`src/rtl/async_fifo_pkg.sv`:
```
// Shared async FIFO definitions: pointer width helper and Gray/binary
// conversions used by both the read-side and write-side pointer blocks.
package async_fifo_pkg;

  // Default memory address width; pointers carry one extra wrap bit.
  localparam int unsigned ADDR_WIDTH_DFLT = 4;

  // Width of the conversion helpers. Narrower pointers are zero-extended
  // on the way in and truncated on the way out. Leading zeros do not change
  // the low-order Gray/binary bits, so truncating the result is exact.
  localparam int unsigned GRAY_FN_W = 32;
  typedef logic [GRAY_FN_W-1:0] gray_word_t;

  // Pointer width for a given memory address width.
  function automatic int unsigned ptr_width(input int unsigned addr_width);
    return addr_width + 1;
  endfunction

  localparam int unsigned PTR_WIDTH_DFLT = ptr_width(ADDR_WIDTH_DFLT);

  // Binary to reflected Gray code.
  function automatic gray_word_t bin2gray(input gray_word_t b);
    return b ^ (b >> 1);
  endfunction

  // Gray to binary: prefix XOR from the MSB down, in log2(width) steps.
  function automatic gray_word_t gray2bin(input gray_word_t g);
    gray_word_t b;
    b = g;
    for (int unsigned s = 1; s < GRAY_FN_W; s = s << 1) begin
      b = b ^ (b >> s);
    end
    return b;
  endfunction

endpackage

```
`src/rtl/ptr_sync.sv`:
```
// Multi-flop synchroniser for a Gray-coded pointer crossing clock domains.
// The stages are a plain shift chain with no logic between them. The same
// block carries rd_ptr_gray into the write domain.
module ptr_sync #(
  parameter int unsigned WIDTH       = 5,
  parameter int unsigned SYNC_STAGES = 2
) (
  input  logic             clk,
  input  logic             reset,
  input  logic [WIDTH-1:0] d_i,
  output logic [WIDTH-1:0] q_o
);

  if (SYNC_STAGES < 2 || SYNC_STAGES > 4) begin : g_bad_stages
    $error("ptr_sync: SYNC_STAGES must be in 2..4");
  end

  // Stage 0 captures the asynchronous input; the last stage is the output.
  logic [SYNC_STAGES-1:0][WIDTH-1:0] stage_q;

  // Shift chain with synchronous clear of every stage.
  always_ff @(posedge clk) begin
    if (reset) begin
      stage_q <= '0;
    end else begin
      stage_q <= {stage_q[SYNC_STAGES-2:0], d_i};
    end
  end

  assign q_o = stage_q[SYNC_STAGES-1];

endmodule

```
`src/rtl/read_pointer_ctrl.sv`:
```
// Read-side pointer and empty-flag controller for the async FIFO.
// Runs entirely in the read clock domain: synchronises the Gray write pointer,
// advances the read pointer on accepted reads, and registers empty, occupancy
// and a sticky underflow flag.
// Optional feature macro: RD_ALMOST_EMPTY_EN adds a registered almost_empty.
module read_pointer_ctrl
  import async_fifo_pkg::*;
#(
  parameter int unsigned ADDR_WIDTH          = ADDR_WIDTH_DFLT,
  parameter int unsigned SYNC_STAGES         = 2,
  parameter int unsigned ALMOST_EMPTY_THRESH = 2
) (
  input  logic                  clk,
  input  logic                  reset,
  input  logic                  read_en,
  input  logic [ADDR_WIDTH:0]   wr_ptr_gray,
  output logic [ADDR_WIDTH:0]   rd_ptr_gray,
  output logic [ADDR_WIDTH-1:0] rd_addr,
  output logic                  empty,
  output logic [ADDR_WIDTH:0]   rd_count,
  output logic                  read_valid,
`ifdef RD_ALMOST_EMPTY_EN
  output logic                  almost_empty,
`endif
  output logic                  underflow
);

  localparam int unsigned PTR_W = ptr_width(ADDR_WIDTH);

  if (ALMOST_EMPTY_THRESH > (1 << ADDR_WIDTH)) begin : g_bad_thresh
    $error("read_pointer_ctrl: ALMOST_EMPTY_THRESH exceeds FIFO depth");
  end

  // Write pointer as seen in the read domain, SYNC_STAGES edges late.
  logic [PTR_W-1:0] wq;
  logic [PTR_W-1:0] wq_bin;

  ptr_sync #(
    .WIDTH       (PTR_W),
    .SYNC_STAGES (SYNC_STAGES)
  ) u_wptr_sync (
    .clk   (clk),
    .reset (reset),
    .d_i   (wr_ptr_gray),
    .q_o   (wq)
  );

  // Registered state and its next-state values.
  logic [PTR_W-1:0] rd_bin_q,   rd_bin_d;
  logic [PTR_W-1:0] rd_gray_q,  rd_gray_d;
  logic [PTR_W-1:0] count_q,    count_d;
  logic             empty_q,    empty_d;
  logic             valid_q,    valid_d;
  logic             underflow_q, underflow_d;
  logic             rd_fire;

  // Next-state computation. Empty, count and the pointer all derive from the
  // same post-read pointer, so a read coinciding with a freshly synchronised
  // write pointer is resolved consistently and the last read drops straight
  // into empty with no bubble.
  always_comb begin
    rd_fire     = read_en & ~empty_q;
    rd_bin_d    = rd_bin_q + PTR_W'(rd_fire);
    rd_gray_d   = PTR_W'(bin2gray(gray_word_t'(rd_bin_d)));
    wq_bin      = PTR_W'(gray2bin(gray_word_t'(wq)));
    // Full-width compare including the wrap bit: equal pointers mean empty.
    empty_d     = (rd_gray_d == wq);
    count_d     = wq_bin - rd_bin_d;
    valid_d     = rd_fire;
    underflow_d = underflow_q | (read_en & empty_q);
  end

  // Pointer, flag and occupancy registers with synchronous reset.
  always_ff @(posedge clk) begin
    if (reset) begin
      rd_bin_q    <= '0;
      rd_gray_q   <= '0;
      count_q     <= '0;
      empty_q     <= 1'b1;
      valid_q     <= 1'b0;
      underflow_q <= 1'b0;
    end else begin
      rd_bin_q    <= rd_bin_d;
      rd_gray_q   <= rd_gray_d;
      count_q     <= count_d;
      empty_q     <= empty_d;
      valid_q     <= valid_d;
      underflow_q <= underflow_d;
    end
  end

`ifdef RD_ALMOST_EMPTY_EN
  logic almost_empty_q, almost_empty_d;

  // Almost-empty tracks the same next-state occupancy as rd_count.
  always_comb begin
    almost_empty_d = (count_d <= PTR_W'(ALMOST_EMPTY_THRESH));
  end

  // Almost-empty register; an emptied FIFO is trivially almost empty.
  always_ff @(posedge clk) begin
    if (reset) begin
      almost_empty_q <= 1'b1;
    end else begin
      almost_empty_q <= almost_empty_d;
    end
  end

  assign almost_empty = almost_empty_q;
`endif

  assign rd_ptr_gray = rd_gray_q;
  assign rd_addr     = rd_bin_q[ADDR_WIDTH-1:0];
  assign empty       = empty_q;
  assign rd_count    = count_q;
  assign read_valid  = valid_q;
  assign underflow   = underflow_q;

endmodule

```
`config.mk`:
```
export PLATFORM = ihp-sg13g2
export DESIGN_NAME = read_pointer_ctrl
export DESIGN_NICKNAME = d
export VERILOG_FILES = /design/src/rtl/async_fifo_pkg.sv /design/src/rtl/ptr_sync.sv /design/src/rtl/read_pointer_ctrl.sv
export SDC_FILE = /design/constraint.sdc
export NUM_CORES = 1
export LEC_CHECK = 0
export BUFFER_PORTS_ARGS = -buffer_cell sg13g2_buf_4
export CAP_MARGIN = 20
export CORE_ASPECT_RATIO = 0.9
export CORE_MARGIN = 20
export CORE_UTILIZATION = 38
export DETAILED_ROUTE_END_ITERATION = 8
export GPL_ROUTABILITY_DRIVEN = 0
export GPL_TIMING_DRIVEN = 0
export MAX_ROUTING_LAYER = Metal4
export PLACE_DENSITY = 0.61
export SYNTH_ARGS = -nofsm -noshare
export SYNTH_HDL_FRONTEND = slang
export SYNTH_SLANG_ARGS = --single-unit
export TNS_END_PERCENT = 20
```
`constraint.sdc`:
```
create_clock -name clk -period 1.5 [get_ports clk]
set_input_delay 0.3 -clock clk [delete_from_list [all_inputs] [get_ports clk]]
set_output_delay 0.3 -clock clk [all_outputs]
set_load 0.05 [all_outputs]
```
# Yosys cells after proc, flatten, opt, wreduce, memory -nomap -nowiden
# Cells that the tools add are included.
# W data, S select, Z words.
# word_totals
regBits,28
latchBits,0
mem_bits_rw,0
mem_bits_ro,0
input_bits,8
out_inout_bits,17
wordCells,21
memories,0
# op_classes
addsub,2
mul,0
div_mod_pow,0
order_cmp,0
n_eq_ne,1
shifts,0
n_mux,0
bitwise_logic,10
n_reduce_logical,0
# ops
cell,n
$xor A5 B1 Y5 const B,2
$xor A5 B4 Y5,2
$add A5 B1 Y5,1
$eq A5 B5 Y1,1
$sub A5 B5 Y5,1
$xor A5 B1 Y5,1
$xor A5 B3 Y5,1
$and A1 B1 Y1,2
$not A1 Y1,1
$or A1 B1 Y1,1

# Depth between registers and ports, before layout
# Gate-level depths: netlist of the first run.
# depth
depth_word,6
ltp_mapped,8
ltp_nobuf,7

# Modules after synthesis
# Synthesis of the first run repeated with hierarchy kept, for this count alone.
# hier_totals
cells_unflattened,148
hier_area_um2,2696.2
# modules_own_cells
mod,instances,cells_each,area_per_inst_um2,seq_area_each_um2
read_pointer_ctrl,1,121,1990.4,832.8
ptr_sync,1,27,705.8,489.9

# Worst setup path after synthesis of the first run
# OpenSTA, ideal clock, no wires.
# synth_timing
kind,reg2reg
start,register rd_bin_q[0]
end,"register count_q[4], in the netlist rd_count[4]"
setup_ns,0.122
arrival_ns,1.376
required_time_ns,1.378
setup_slack_ns,0.002
path_stages_with_launch,8
path_buffers,0
synth_period_minus_slack_ns,1.498
path_cell_list,dfrbpq_1 > and2_1 > and3_2 > xor2_1 > or2_1 > a21oi_1 > nor4_2 > mux2_1
# synth_between
elab_chain_len,2
# synth_rtl
item,line,text
"start, declared",read_pointer_ctrl.sv:49,"logic [PTR_W-1:0] rd_bin_q, rd_bin_d;"
"start signal, assigned",read_pointer_ctrl.sv:83,rd_bin_q <= rd_bin_d;
$add A5 B1 Y5,read_pointer_ctrl.sv:63,rd_bin_d = rd_bin_q + PTR_W'(rd_fire);
$sub A5 B5 Y5,read_pointer_ctrl.sv:68,count_d = wq_bin - rd_bin_d;
"end signal, assigned",read_pointer_ctrl.sv:85,count_q <= count_d;
"end, declared",read_pointer_ctrl.sv:51,"logic [PTR_W-1:0] count_q, count_d;"
# Every way passes these cells.
# A chain may end at the register's enable or synchronous reset.

# Worst setup path in the final report of the first run
# layout_timing
start,"register u_wptr_sync.stage_q, in the netlist u_wptr_sync.q_o[3]"
end,"register count_q[4], in the netlist rd_count[4]"
# layout_between
elab_chain_len,6
# layout_rtl
item,line,text
"start, declared",ptr_sync.sv:19,logic [SYNC_STAGES-1:0][WIDTH-1:0] stage_q;
"start signal, assigned",ptr_sync.sv:26,"stage_q <= {stage_q[SYNC_STAGES-2:0], d_i};"
$xor A5 B4 Y5,async_fifo_pkg.sv:31,b = b ^ (b >> s);
$xor A5 B3 Y5,async_fifo_pkg.sv:31,
$xor A5 B1 Y5 (3 in series),async_fifo_pkg.sv:31,
$sub A5 B5 Y5,read_pointer_ctrl.sv:68,
# Every way passes these cells.

==> impl_metrics.py, run 1 <==
metrics = {
    "synthesis": {
        "syn_area_um2": 2470,
        "commonest_cells_in_the_synthesized_netlist": "27 x dfrbpq_1, 19 x nor2_1, 15 x nor2b_1",
        "synth_largest_area_cell": "dfrbpq_1",
        "postSynthAreaPerCell_um2": 17.9,
        "synth_cell_types": 28,
        "synthTopCellsByArea": "dfrbpq_1 54%, xnor2_1 7.6%, nor2_1 5.6%, nor2b_1 5.5%, xor2_1 4.7%",
        "yosys_warnings": 1,
        "post-synth-top-area-fraction": 0.535,
        "dominantRegCellSynth": "dfrbpq_1",
        "post_synthesis_cells": 138,
        "yosys_register_bits": 27,
        "sequential_area_share_after_synthesis": 0.535,
        "synthMostInstantiatedCell": "dfrbpq_1",
    },
    "layout": {
        "post_route_design_area_um2": 3330,
        "layout.core_utilization": 0.548,
        "layoutNonFillerInstCount": 226,
        "nNetsFinal": 235,
        "areaGrowthSynthToFinish_pct": 34.7,
        "n_antenna_cell": 0,
        "share_of_final_layout_standard_cells_stronger_than_drive_strength_1": 0.173,
    },
    "clock_network": {
        "cts-root-to-sink-buffers": 2,
        "cts_num_sinks": 27,
        "tritoncts": "built",
        "clkLatencyLatePin_ps": 200,
        "path_clk_slew_ps": 50,
        "tritoncts.num_buffers": 5,
        "htree_num_levels": 2,
        "cts-root-buf": "buf_4",
    },
    "sta": {
        "hold_viol_final": 0,
        "max-slew-margin-rel": 0.907,
        "finalSetupViolations": 0,
        "worst_hold_slack_ps": 248,
        "worst_margin_slew_ps": 234,
        "final.setup_skew_ps": 6.25,
        "max_freq_mhz": 692,
        "post-route-min-period_ps": 1440,
        "crit_share_post_route": 0.963,
        "slew_viol_final": 0,
        "fanout_violations": 0,
    },
    "flow_run": {
        "cap_violations": 0,
    },
    "floorplan": {
        "dieWidth_um": 125,
        "tap_cells": 0,
        "design.core.area_um2": 6070,
        "design.die.area_um2": 14600,
        "start_util": 0.407,
        "die-height_um": 117,
        "placementRows": 19,
        "io_pins": 25,
    },
    "setup_path": {
        "worstSetupStartpointType": "flip-flop",
        "cp_max_fo": 5,
        "worstSetupPathType": "flip-flop to flip-flop",
        "setup.worst_path.end_class": "flip-flop",
        "cp_data_required_time_ps": 1580,
        "arrival_time_of_data_at_the_critical_path_endpoint_ps": 1520,
    },
    "drt": {
        "drt_wl_total_mm": 4.46,
        "detail_route_antenna_nets": 0,
        "route.detailed.drc": 0,
        "average_vias_per_placed_instance": 5.10,
        "drc_marker_count_from_the_first_detailed_route_iteration": 43,
        "drt_pass1_iterations": 4,
        "vias": 1153,
        "wire_per_inst_um": 19.7,
    },
    "global_routing": {
        "grt_max_degree": 9,
        "antenna_found_initial": 0,
        "track_usage": 0.0602,
        "grt_first_pass_wirelength_mm": 6.96,
        "grt_overflow_total": 0,
        "grt_pass1_vias": 1111,
    },
    "power_and_ir_drop": {
        "leakagePower_nw": 186,
        "report.power.total_w": 0.00160,
        "irDropWorstVdd_uv": 11200,
        "power-per-cell-area_nw_per_um2": 480,
    },
    "place": {
        "placedCellCount": 191,
        "dpl.hpwl_mm": 3.13,
        "buffer_ports.inserted": 23,
        "postPlaceCellArea_um2": 3020,
    },
    "worst_hold_path": {
        "worst_hold_path_type": "input port to flip-flop",
    },
    "run_status": {
        "run_status": "complete, no violations",
    },
}
-- layout by cell type, fill, tap and decap left out, types with 3 or more instances in the layout --
cell type	synthesis	layout
a21oi_1	8	8
buf_1	3	34
xor2_1	8	8
inv_1	3	4
and2_1	3	3
xnor2_1	13	13
tiehi	1	27
nor2_1	19	19
dfrbpq_2	0	4
nor2b_1	15	15
nand2_1	7	7
o21ai_1	6	6
buf_4	1	29
dfrbpq_1	27	23
a21o_1	3	3
-- worst max-delay path, stage by stage, from the launching register on --
cell	delay, ps
dfrbpq_2	210
xor2_1	110
buf_1	120
xor2_1	160
a21oi_1	60
o21ai_1	110
buf_2	120
a21oi_1	90
nor4_2	160
mux2_1	190
-- kinds of logic after synthesis --
logic type,Yosys count,share of synthesized area
other,1,0.00294
xor gates and xnor gates,21,0.123
AOI/OAI and AO/OA,20,0.0830
and+or+nand+nor,60,0.220
buffers and inverters,7,0.0213
muxes,2,0.0147
DFF,27,0.535
-- registers in the layout, indices dropped and copies added (netlist names) --
name,flops
empty,1
underflow,1
read_valid,1
rd_bin_q,5
rd_ptr_gray,4
rd_count,5
u_wptr_sync.q_o,5
u_wptr_sync.stage_q,5
-- per-layer routing --
metal,global-route usage,vias to the layer above,wire length [µm]
Metal5,-,-,0
Metal1,-,630,-
Metal2,0.115,489,2510
Metal4,0,0,151
Metal3,0.0640,34,1800
-- timing repair --
action / in CTS / in global routing
gates resized for setup: 1 / 5
pin swaps: 4 / 5
endpoints found under the setup margin: 1 / 3
hold buffers: 0 / 0
gates cloned: 0 / 0
setup buffers: 18 / 12
-- power by group --
part	switching [W]	internal, W	total, W
Sequential	0.0000169	0.00103	0.00105
Clock	0.000145	0.000125	0.000270
Combinational	0.000153	0.000126	0.000279
-- path summary, 6_finish.rpt --
| kind | from | endpoint | slack (ps) | cells after the start |
|---|---|---|---|---|
| hold reg to reg | u_wptr_sync.stage_q[0] | u_wptr_sync.q_o[0] | 260 | 1 |
| setup / recovery | u_wptr_sync.q_o[3] | rd_count[4] | 60 | 9 |
| setup reg to reg | u_wptr_sync.q_o[3] | rd_count[4] | 60 | 9 |
| hold / removal | wr_ptr_gray[3] | u_wptr_sync.stage_q[3] | 250 | 2 |
-- metrics by stage --
stage / setup slack (ps) / setup TNS [ps]
final: 55.3 / 0
after global placement: -155 / -205
after floorplan: 1.87 / 0
after detailed placement: -179 / -280
after global routing: -6.58 / -6.58
after CTS: 2.95 / 0
-- layout make-up --
cell class                 instances  area [µm²]
tie                               27         196
sequential                        27        1330
inverter                           3        16.3
timing repair buffer              56         577
buffer                             4        36.3
clock inverter                     1        5.44
fill                             359        2740
multi-input combinational        103        1090
clock buffer                       5        72.6
Note: power is estimated with default switching activity, not from simulation.
==> inputs of run 2 (changes only) <==
PLACE_DENSITY = 0.58   (was 0.61)
clock period = 1.6 ns   (was 1.5 ns; I/O delays follow)
==> run 2 against run 1 <==
Cell count down 8.8%. Core utilization shrank 2.5 points. Sequential power fell by 7%. Maximum frequency is 3.1% lower. Count of clock-buffer cells in the layout stayed put. Clock skew fell by 2.2 ps. First-iteration DRC count grew 67%. Sequential cell count stayed put. Non-clock buffer count fell by 20. Power shrank 7.6%.
==> impl_metrics.py, run 2 (synthesized netlist as in run 1, its figures left out) <==
metrics = {
    "global_routing": {
        "grt_pass1_vias": 1021,
        "grt_first_pass_wirelength_mm": 6.39,
        "grt_overflow_total": 0,
        "antenna_found_initial": 0,
        "grt_max_degree": 9,
        "track_usage": 0.0552,
    },
    "drt": {
        "route.detailed.drc": 0,
        "average_vias_per_placed_instance": 5.12,
        "metal3_wirelength_mm": 1.82,
        "metal4RoutedLength_um": 170,
        "wire_per_inst_um": 19.8,
        "vias": 1054,
        "drc_marker_count_from_the_first_detailed_route_iteration": 72,
        "drt_wl_total_mm": 4.07,
        "drt_pass1_iterations": 4,
        "drt-metal2-wl_mm": 2.08,
        "detail_route_antenna_nets": 0,
    },
    "sta": {
        "max_freq_mhz": 671,
        "crit_share_post_route": 0.932,
        "finalSetupViolations": 0,
        "worst_margin_slew_ps": 235,
        "worst_slack_ps": 109,
        "max-slew-margin-rel": 0.906,
        "slew_viol_final": 0,
        "fanout_violations": 0,
        "hold_viol_final": 0,
        "post-route-min-period_ps": 1490,
        "final.setup_skew_ps": 4.04,
        "finalSetupTns_ps": 0,
    },
    "setup_path": {
        "worstPathBufferInverterCount": 0,
        "setup.reg_to_reg.worst_slack_ps": 110,
        "worstSetupStartpointType": "flip-flop",
        "arrival_time_of_data_at_the_critical_path_endpoint_ps": 1570,
        "timing.critical_path.slowest_cell_delay_ps": 210,
        "reg2reg_from": "u_wptr_sync.q_o[4]",
        "cp_max_fo": 5,
        "cells_along_the_critical_path": "xor2_1 > xnor2_1 > o21ai_1 > or3_1 > and4_1 > nor4_2 > mux2_1",
        "timing.reg2reg.worst_path_depth": 7,
        "cp_data_required_time_ps": 1680,
        "path_delay_family": "simple AND/OR/NAND/NOR gates",
        "rr_endpoint": "rd_count[4]",
        "worstSetupPathType": "flip-flop to flip-flop",
        "setup.worst_path.end_class": "flip-flop",
        "path_depth": 7,
        "crit_slowest_cell": "dfrbpq_2",
    },
    "floorplan": {
        "placementRows": 19,
        "tap_cells": 0,
        "design.die.area_um2": 14600,
        "io_pins": 25,
        "die-height_um": 117,
        "start_util": 0.407,
        "design.core.area_um2": 6070,
        "dieWidth_um": 125,
    },
    "run_status": {
        "run_status": "complete, no violations",
    },
    "power_and_ir_drop": {
        "combinational_power_share": 0.164,
        "internal_power_w": 0.00119,
        "sequentialPowerShare": 0.665,
        "irDropWorstVdd_uv": 3520,
        "power_switching_w": 0.000287,
        "power.switching_fraction": 0.195,
        "power-per-cell-area_nw_per_um2": 465,
        "pwr-share-clk": 0.172,
        "leakagePower_nw": 196,
    },
    "worst_hold_path": {
        "min_delay_worst_endpoint": "u_wptr_sync.q_o[1]",
        "hold-path-cell-count": 1,
        "hold_path.startpoint": "u_wptr_sync.stage_q[1]",
        "worst_hold_path_type": "flip-flop to flip-flop",
    },
    "clock_network": {
        "cts_num_sinks": 27,
        "tritoncts.num_buffers": 5,
        "cts-root-buf": "buf_4",
        "clkLatencyLatePin_ps": 200,
        "path_clk_slew_ps": 50,
        "cts_hold_buffers": 0,
        "cts-root-to-sink-buffers": 2,
        "htree_num_levels": 2,
        "tritoncts": "built",
    },
    "layout": {
        "areaGrowthSynthToFinish_pct": 28.5,
        "mostFrequentLayoutCells": "29 x buf_4, 27 x tiehi, 25 x dfrbpq_1, 19 x nor2_1, 16 x buf_1",
        "share_of_final_layout_standard_cells_stronger_than_drive_strength_1": 0.170,
        "layoutNonFillerInstCount": 206,
        "nNetsFinal": 215,
        "mostFrequentLayoutCell": "buf_4",
        "filler_cell_count": 348,
        "n_antenna_cell": 0,
    },
    "place": {
        "placedCellCount": 191,
        "buffer_ports.inserted": 23,
        "dp_slack_ps": -108,
        "dpl.hpwl_mm": 3.18,
    },
    "flow_run": {
        "cap_violations": 0,
    },
}
[run 2: changes by cell type in the layout (fill, tap and decap cells not counted)]
cell	before	now
dfrbpq_1	23	25
buf_2	2	0
dfrbpq_2	4	2
buf_1	34	16
[run 2: per-layer routing]
metal	up-vias	part of all wire	global-route usage
Metal4	0	0.042	0.00414
Metal3	29	0.45	0.0654
Metal1	587	-	-
Metal5	-	0	-
Metal2	438	0.51	0.0927
[run 2: layout make-up]
type                            count  area, µm²  area share
Clock inverter                      1       5.44     0.00171
Multi-Input combinational cell    103       1090       0.345
Inverter                            3       16.3     0.00514
Clock buffer                        5       72.6      0.0229
Tie cell                           27        196      0.0617
Timing Repair Buffer               36        428       0.135
Sequential cell                    27       1330       0.418
Buffer                              4       36.3      0.0114
[run 2: worst max path at each step]
stage	to	from	slack, ps
2_1_floorplan	rd_count[4]	rd_bin_q[0]	100
3_3_place_gp	rd_count[4]	read_en	-80
3_5_place_dp	rd_count[4]	read_en	-110
4_1_cts	rd_count[4]	u_wptr_sync.q_o[4]	0.5
5_1_grt	rd_count[4]	rd_bin_q[1]	-6
6_report	rd_count[4]	u_wptr_sync.q_o[4]	110
[run 2: timing repair]
| item | CTS | global route |
|---|---|---|
| pin swaps | 1 | 6 |
| gates resized for setup | 0 | 3 |
| endpoints found under the setup margin | 1 | 1 |
| setup buffers | 1 | 8 |
| gates cloned | 0 | 0 |
[run 2: power groups by stage]
stage	Combinational (W)	Clock, W	Sequential, W
3_3_place_gp	0.000234	0	0.000992
6_report	0.000241	0.000253	0.000981
3_5_place_dp	0.000238	0	0.000993
5_1_grt	0.000262	0.000290	0.000982
4_1_cts	0.000240	0.000268	0.000980
2_1_floorplan	0.000111	0	0.00104
[run 2: stage by stage]
stage,power (W),cell area (µm²),util,hold WS [ps]
finish,0.00148,3180,0.523,262
global route,0.00153,3180,0.523,247
CTS,0.00149,3110,0.512,258
detailed placement,0.00123,3020,0.498,251
global placement,0.00123,2990,0.493,248
floorplan,0.00116,2660,-,246
==> inputs of run 3 (changes only) <==
BUFFER_PORTS_ARGS = not set   (was -buffer_cell sg13g2_buf_4)
DONT_BUFFER_PORTS = 1   (was not set)
PLACE_DENSITY = 0.54   (was 0.58)
clock period = 1.4 ns   (was 1.6 ns; I/O delays follow)
==> run 3 against run 2 <==
The flow now finishes with violations (negative setup slack). Highest routed layer unchanged. Cell count is 1.5% lower. Largest cell class unchanged. Setup slack worse by 270 ps. Global-route usage rose by 0.12 points. Non-clock buffer count shrank 5. Register-to-register slack worse by 270 ps. Worst hold slack worse by 96 ps.
==> impl_metrics.py, run 3 (synthesized netlist as in run 1, its figures left out) <==
metrics = {
    "layout": {
        "n_antenna_cell": 0,
        "seqCellArea_um2": 1330,
        "filler_cell_count": 375,
        "layoutNonFillerInstCount": 203,
        "areaGrowthSynthToFinish_pct": 21.7,
        "multi_input_area_um2": 1100,
        "share_of_final_layout_standard_cells_stronger_than_drive_strength_1": 0.103,
        "mostFrequentLayoutCell": "buf_1",
        "layout.core_utilization": 0.496,
        "mostFrequentLayoutCells": "34 x buf_1, 27 x tiehi, 21 x dfrbpq_1, 18 x nor2_1, 15 x nor2b_1",
        "nNetsFinal": 210,
        "post_route_design_area_um2": 3010,
    },
    "sta": {
        "worst_slack_ps": -160,
        "slew_viol_final": 0,
        "crit_share_post_route": 1.11,
        "grt_setup_unrepaired": "true",
        "hold_viol_final": 0,
        "final.setup_skew_ps": 5.14,
        "finalSetupViolations": 3,
        "post-route-min-period_ps": 1560,
        "finalSetupTns_ps": -290,
        "max_freq_mhz": 641,
        "worst_margin_slew_ps": 338,
        "max-slew-margin-rel": 0.865,
        "fanout_violations": 0,
    },
    "setup_path": {
        "setup.worst_path.end_class": "flip-flop",
        "worstSetupStartpointType": "flip-flop",
        "crit_slowest_cell": "dfrbpq_2",
        "timing.critical_path.slowest_cell_delay_ps": 300,
        "timing.reg2reg.worst_path_depth": 8,
        "worstPathBufferInverterCount": 1,
        "path_delay_family": "compound AO/OA/AOI/OAI gates",
        "cp_max_fo": 6,
        "cp_data_required_time_ps": 1480,
        "arrival_time_of_data_at_the_critical_path_endpoint_ps": 1640,
        "cells_along_the_critical_path": "nand2_2 > o21ai_1 > a21oi_1 > o21ai_1 > buf_2 > a21oi_2 > nor4_2 > mux2_1",
        "path_depth": 8,
        "worst_path_most_repeated_cell": "o21ai_1",
        "worstSetupPathType": "flip-flop to flip-flop",
    },
    "floorplan": {
        "die-height_um": 117,
        "io_pins": 25,
        "tap_cells": 0,
        "start_util": 0.407,
        "design.core.area_um2": 6070,
        "dieWidth_um": 125,
        "design.die.area_um2": 14600,
        "placementRows": 19,
    },
    "clock_network": {
        "cts-root-to-sink-buffers": 2,
        "path_clk_slew_ps": 50,
        "cts-root-buf": "buf_4",
        "clkLatencyLatePin_ps": 190,
        "htree_num_levels": 2,
        "tritoncts.num_buffers": 5,
        "tritoncts": "built",
        "cts_hold_buffers": 0,
        "cts_num_sinks": 27,
    },
    "power_and_ir_drop": {
        "power.switching_fraction": 0.198,
        "power-per-cell-area_nw_per_um2": 557,
        "pwr-share-clk": 0.183,
        "combinational_power_share": 0.106,
        "sequentialPowerShare": 0.710,
        "internal_power_w": 0.00134,
        "leakagePower_nw": 198,
        "power_switching_w": 0.000331,
        "irDropWorstVdd_uv": 3130,
    },
    "drt": {
        "metal4RoutedLength_um": 109,
        "detail_route_antenna_nets": 0,
        "vias": 1029,
        "average_vias_per_placed_instance": 5.07,
        "drt-metal2-wl_mm": 2.19,
        "route.detailed.drc": 0,
        "drt_pass1_iterations": 4,
        "wire_per_inst_um": 20.2,
        "drc_marker_count_from_the_first_detailed_route_iteration": 34,
        "drt_wl_total_mm": 4.11,
        "metal3_wirelength_mm": 1.81,
    },
    "global_routing": {
        "track_usage": 0.0564,
        "antenna_found_initial": 0,
        "grt_overflow_total": 0,
        "grt_max_degree": 9,
        "grt_pass1_vias": 1070,
        "grt_first_pass_wirelength_mm": 6.66,
    },
    "place": {
        "dp_slack_ps": -228,
        "buffer_ports.inserted": 0,
        "postPlaceCellArea_um2": 2700,
        "dpl.hpwl_mm": 2.89,
        "placedCellCount": 168,
    },
    "worst_hold_path": {
        "hold-path-cell-count": 1,
        "worst_hold_path_type": "input port to flip-flop",
    },
    "run_status": {
        "violations": "negative setup slack",
        "run_status": "finished with violations",
    },
    "flow_run": {
        "cap_violations": 0,
    },
}
## run 3: cell types whose count changed in the layout (fill, tap and decap cells not counted), moves of 2 or more
| cell | delta |
|---|---|
| buf_1 | +18 |
| buf_2 | +2 |
| buf_4 | -23 |
| dfrbpq_1 | -4 |
| dfrbpq_2 | +4 |
## run 3: power by group through the flow
stage / combinational [W] / sequential, W / clock [W]
floorplan: 0.000128 / 0.00120 / 0
global placement: 0.000148 / 0.00121 / 0
detailed placement: 0.000153 / 0.00121 / 0
CTS: 0.000170 / 0.00119 / 0.000323
global route: 0.000200 / 0.00119 / 0.000349
finish: 0.000178 / 0.00119 / 0.000307
## run 3: path summary, 6_finish.rpt
check | startpoint | endpoint | slack (ps)
min reg2reg | u_wptr_sync.stage_q[1] | u_wptr_sync.q_o[1] | 260
max | rd_bin_q[0] | rd_count[4] | -160
min | wr_ptr_gray[4] | u_wptr_sync.stage_q[4] | 170
max reg2reg | rd_bin_q[0] | rd_count[4] | -160
## run 3: what timing repair did
| action | in CTS | in global routing |
|---|---|---|
| setup buffers | 21 | 7 |
| endpoints found under the hold margin | 0 | 0 |
| endpoints found under the setup margin | 3 | 4 |
| pin swaps | 8 | 11 |
| gates resized for setup | 4 | 4 |
## run 3: per-stage QoR
step                      hold WS (ps)  power [W]
after detailed placement           248    0.00136
final                              166    0.00167
after floorplan                    246    0.00132
after global routing               150    0.00174
after global placement             248    0.00135
after CTS                          159    0.00169
## run 3: per-layer routing
layer,vias up,part of all wire,global-route usage
Metal1,577,-,-
Metal2,438,0.53,0.100
Metal3,14,0.44,0.0650
Metal4,0,0.027,0.00127
Metal5,-,0,-
## run 3: layout make-up
| type | instances | share of cell area |
|---|---|---|
| buffer | 3 | 0.00966 |
| clock buffer | 7 | 0.0290 |
| clock inverter | 1 | 0.00181 |
| inverter | 3 | 0.00543 |
| multi-input combinational | 103 | 0.367 |
| sequential | 27 | 0.444 |
| tie | 27 | 0.0652 |
| timing repair buffer | 32 | 0.0785 |
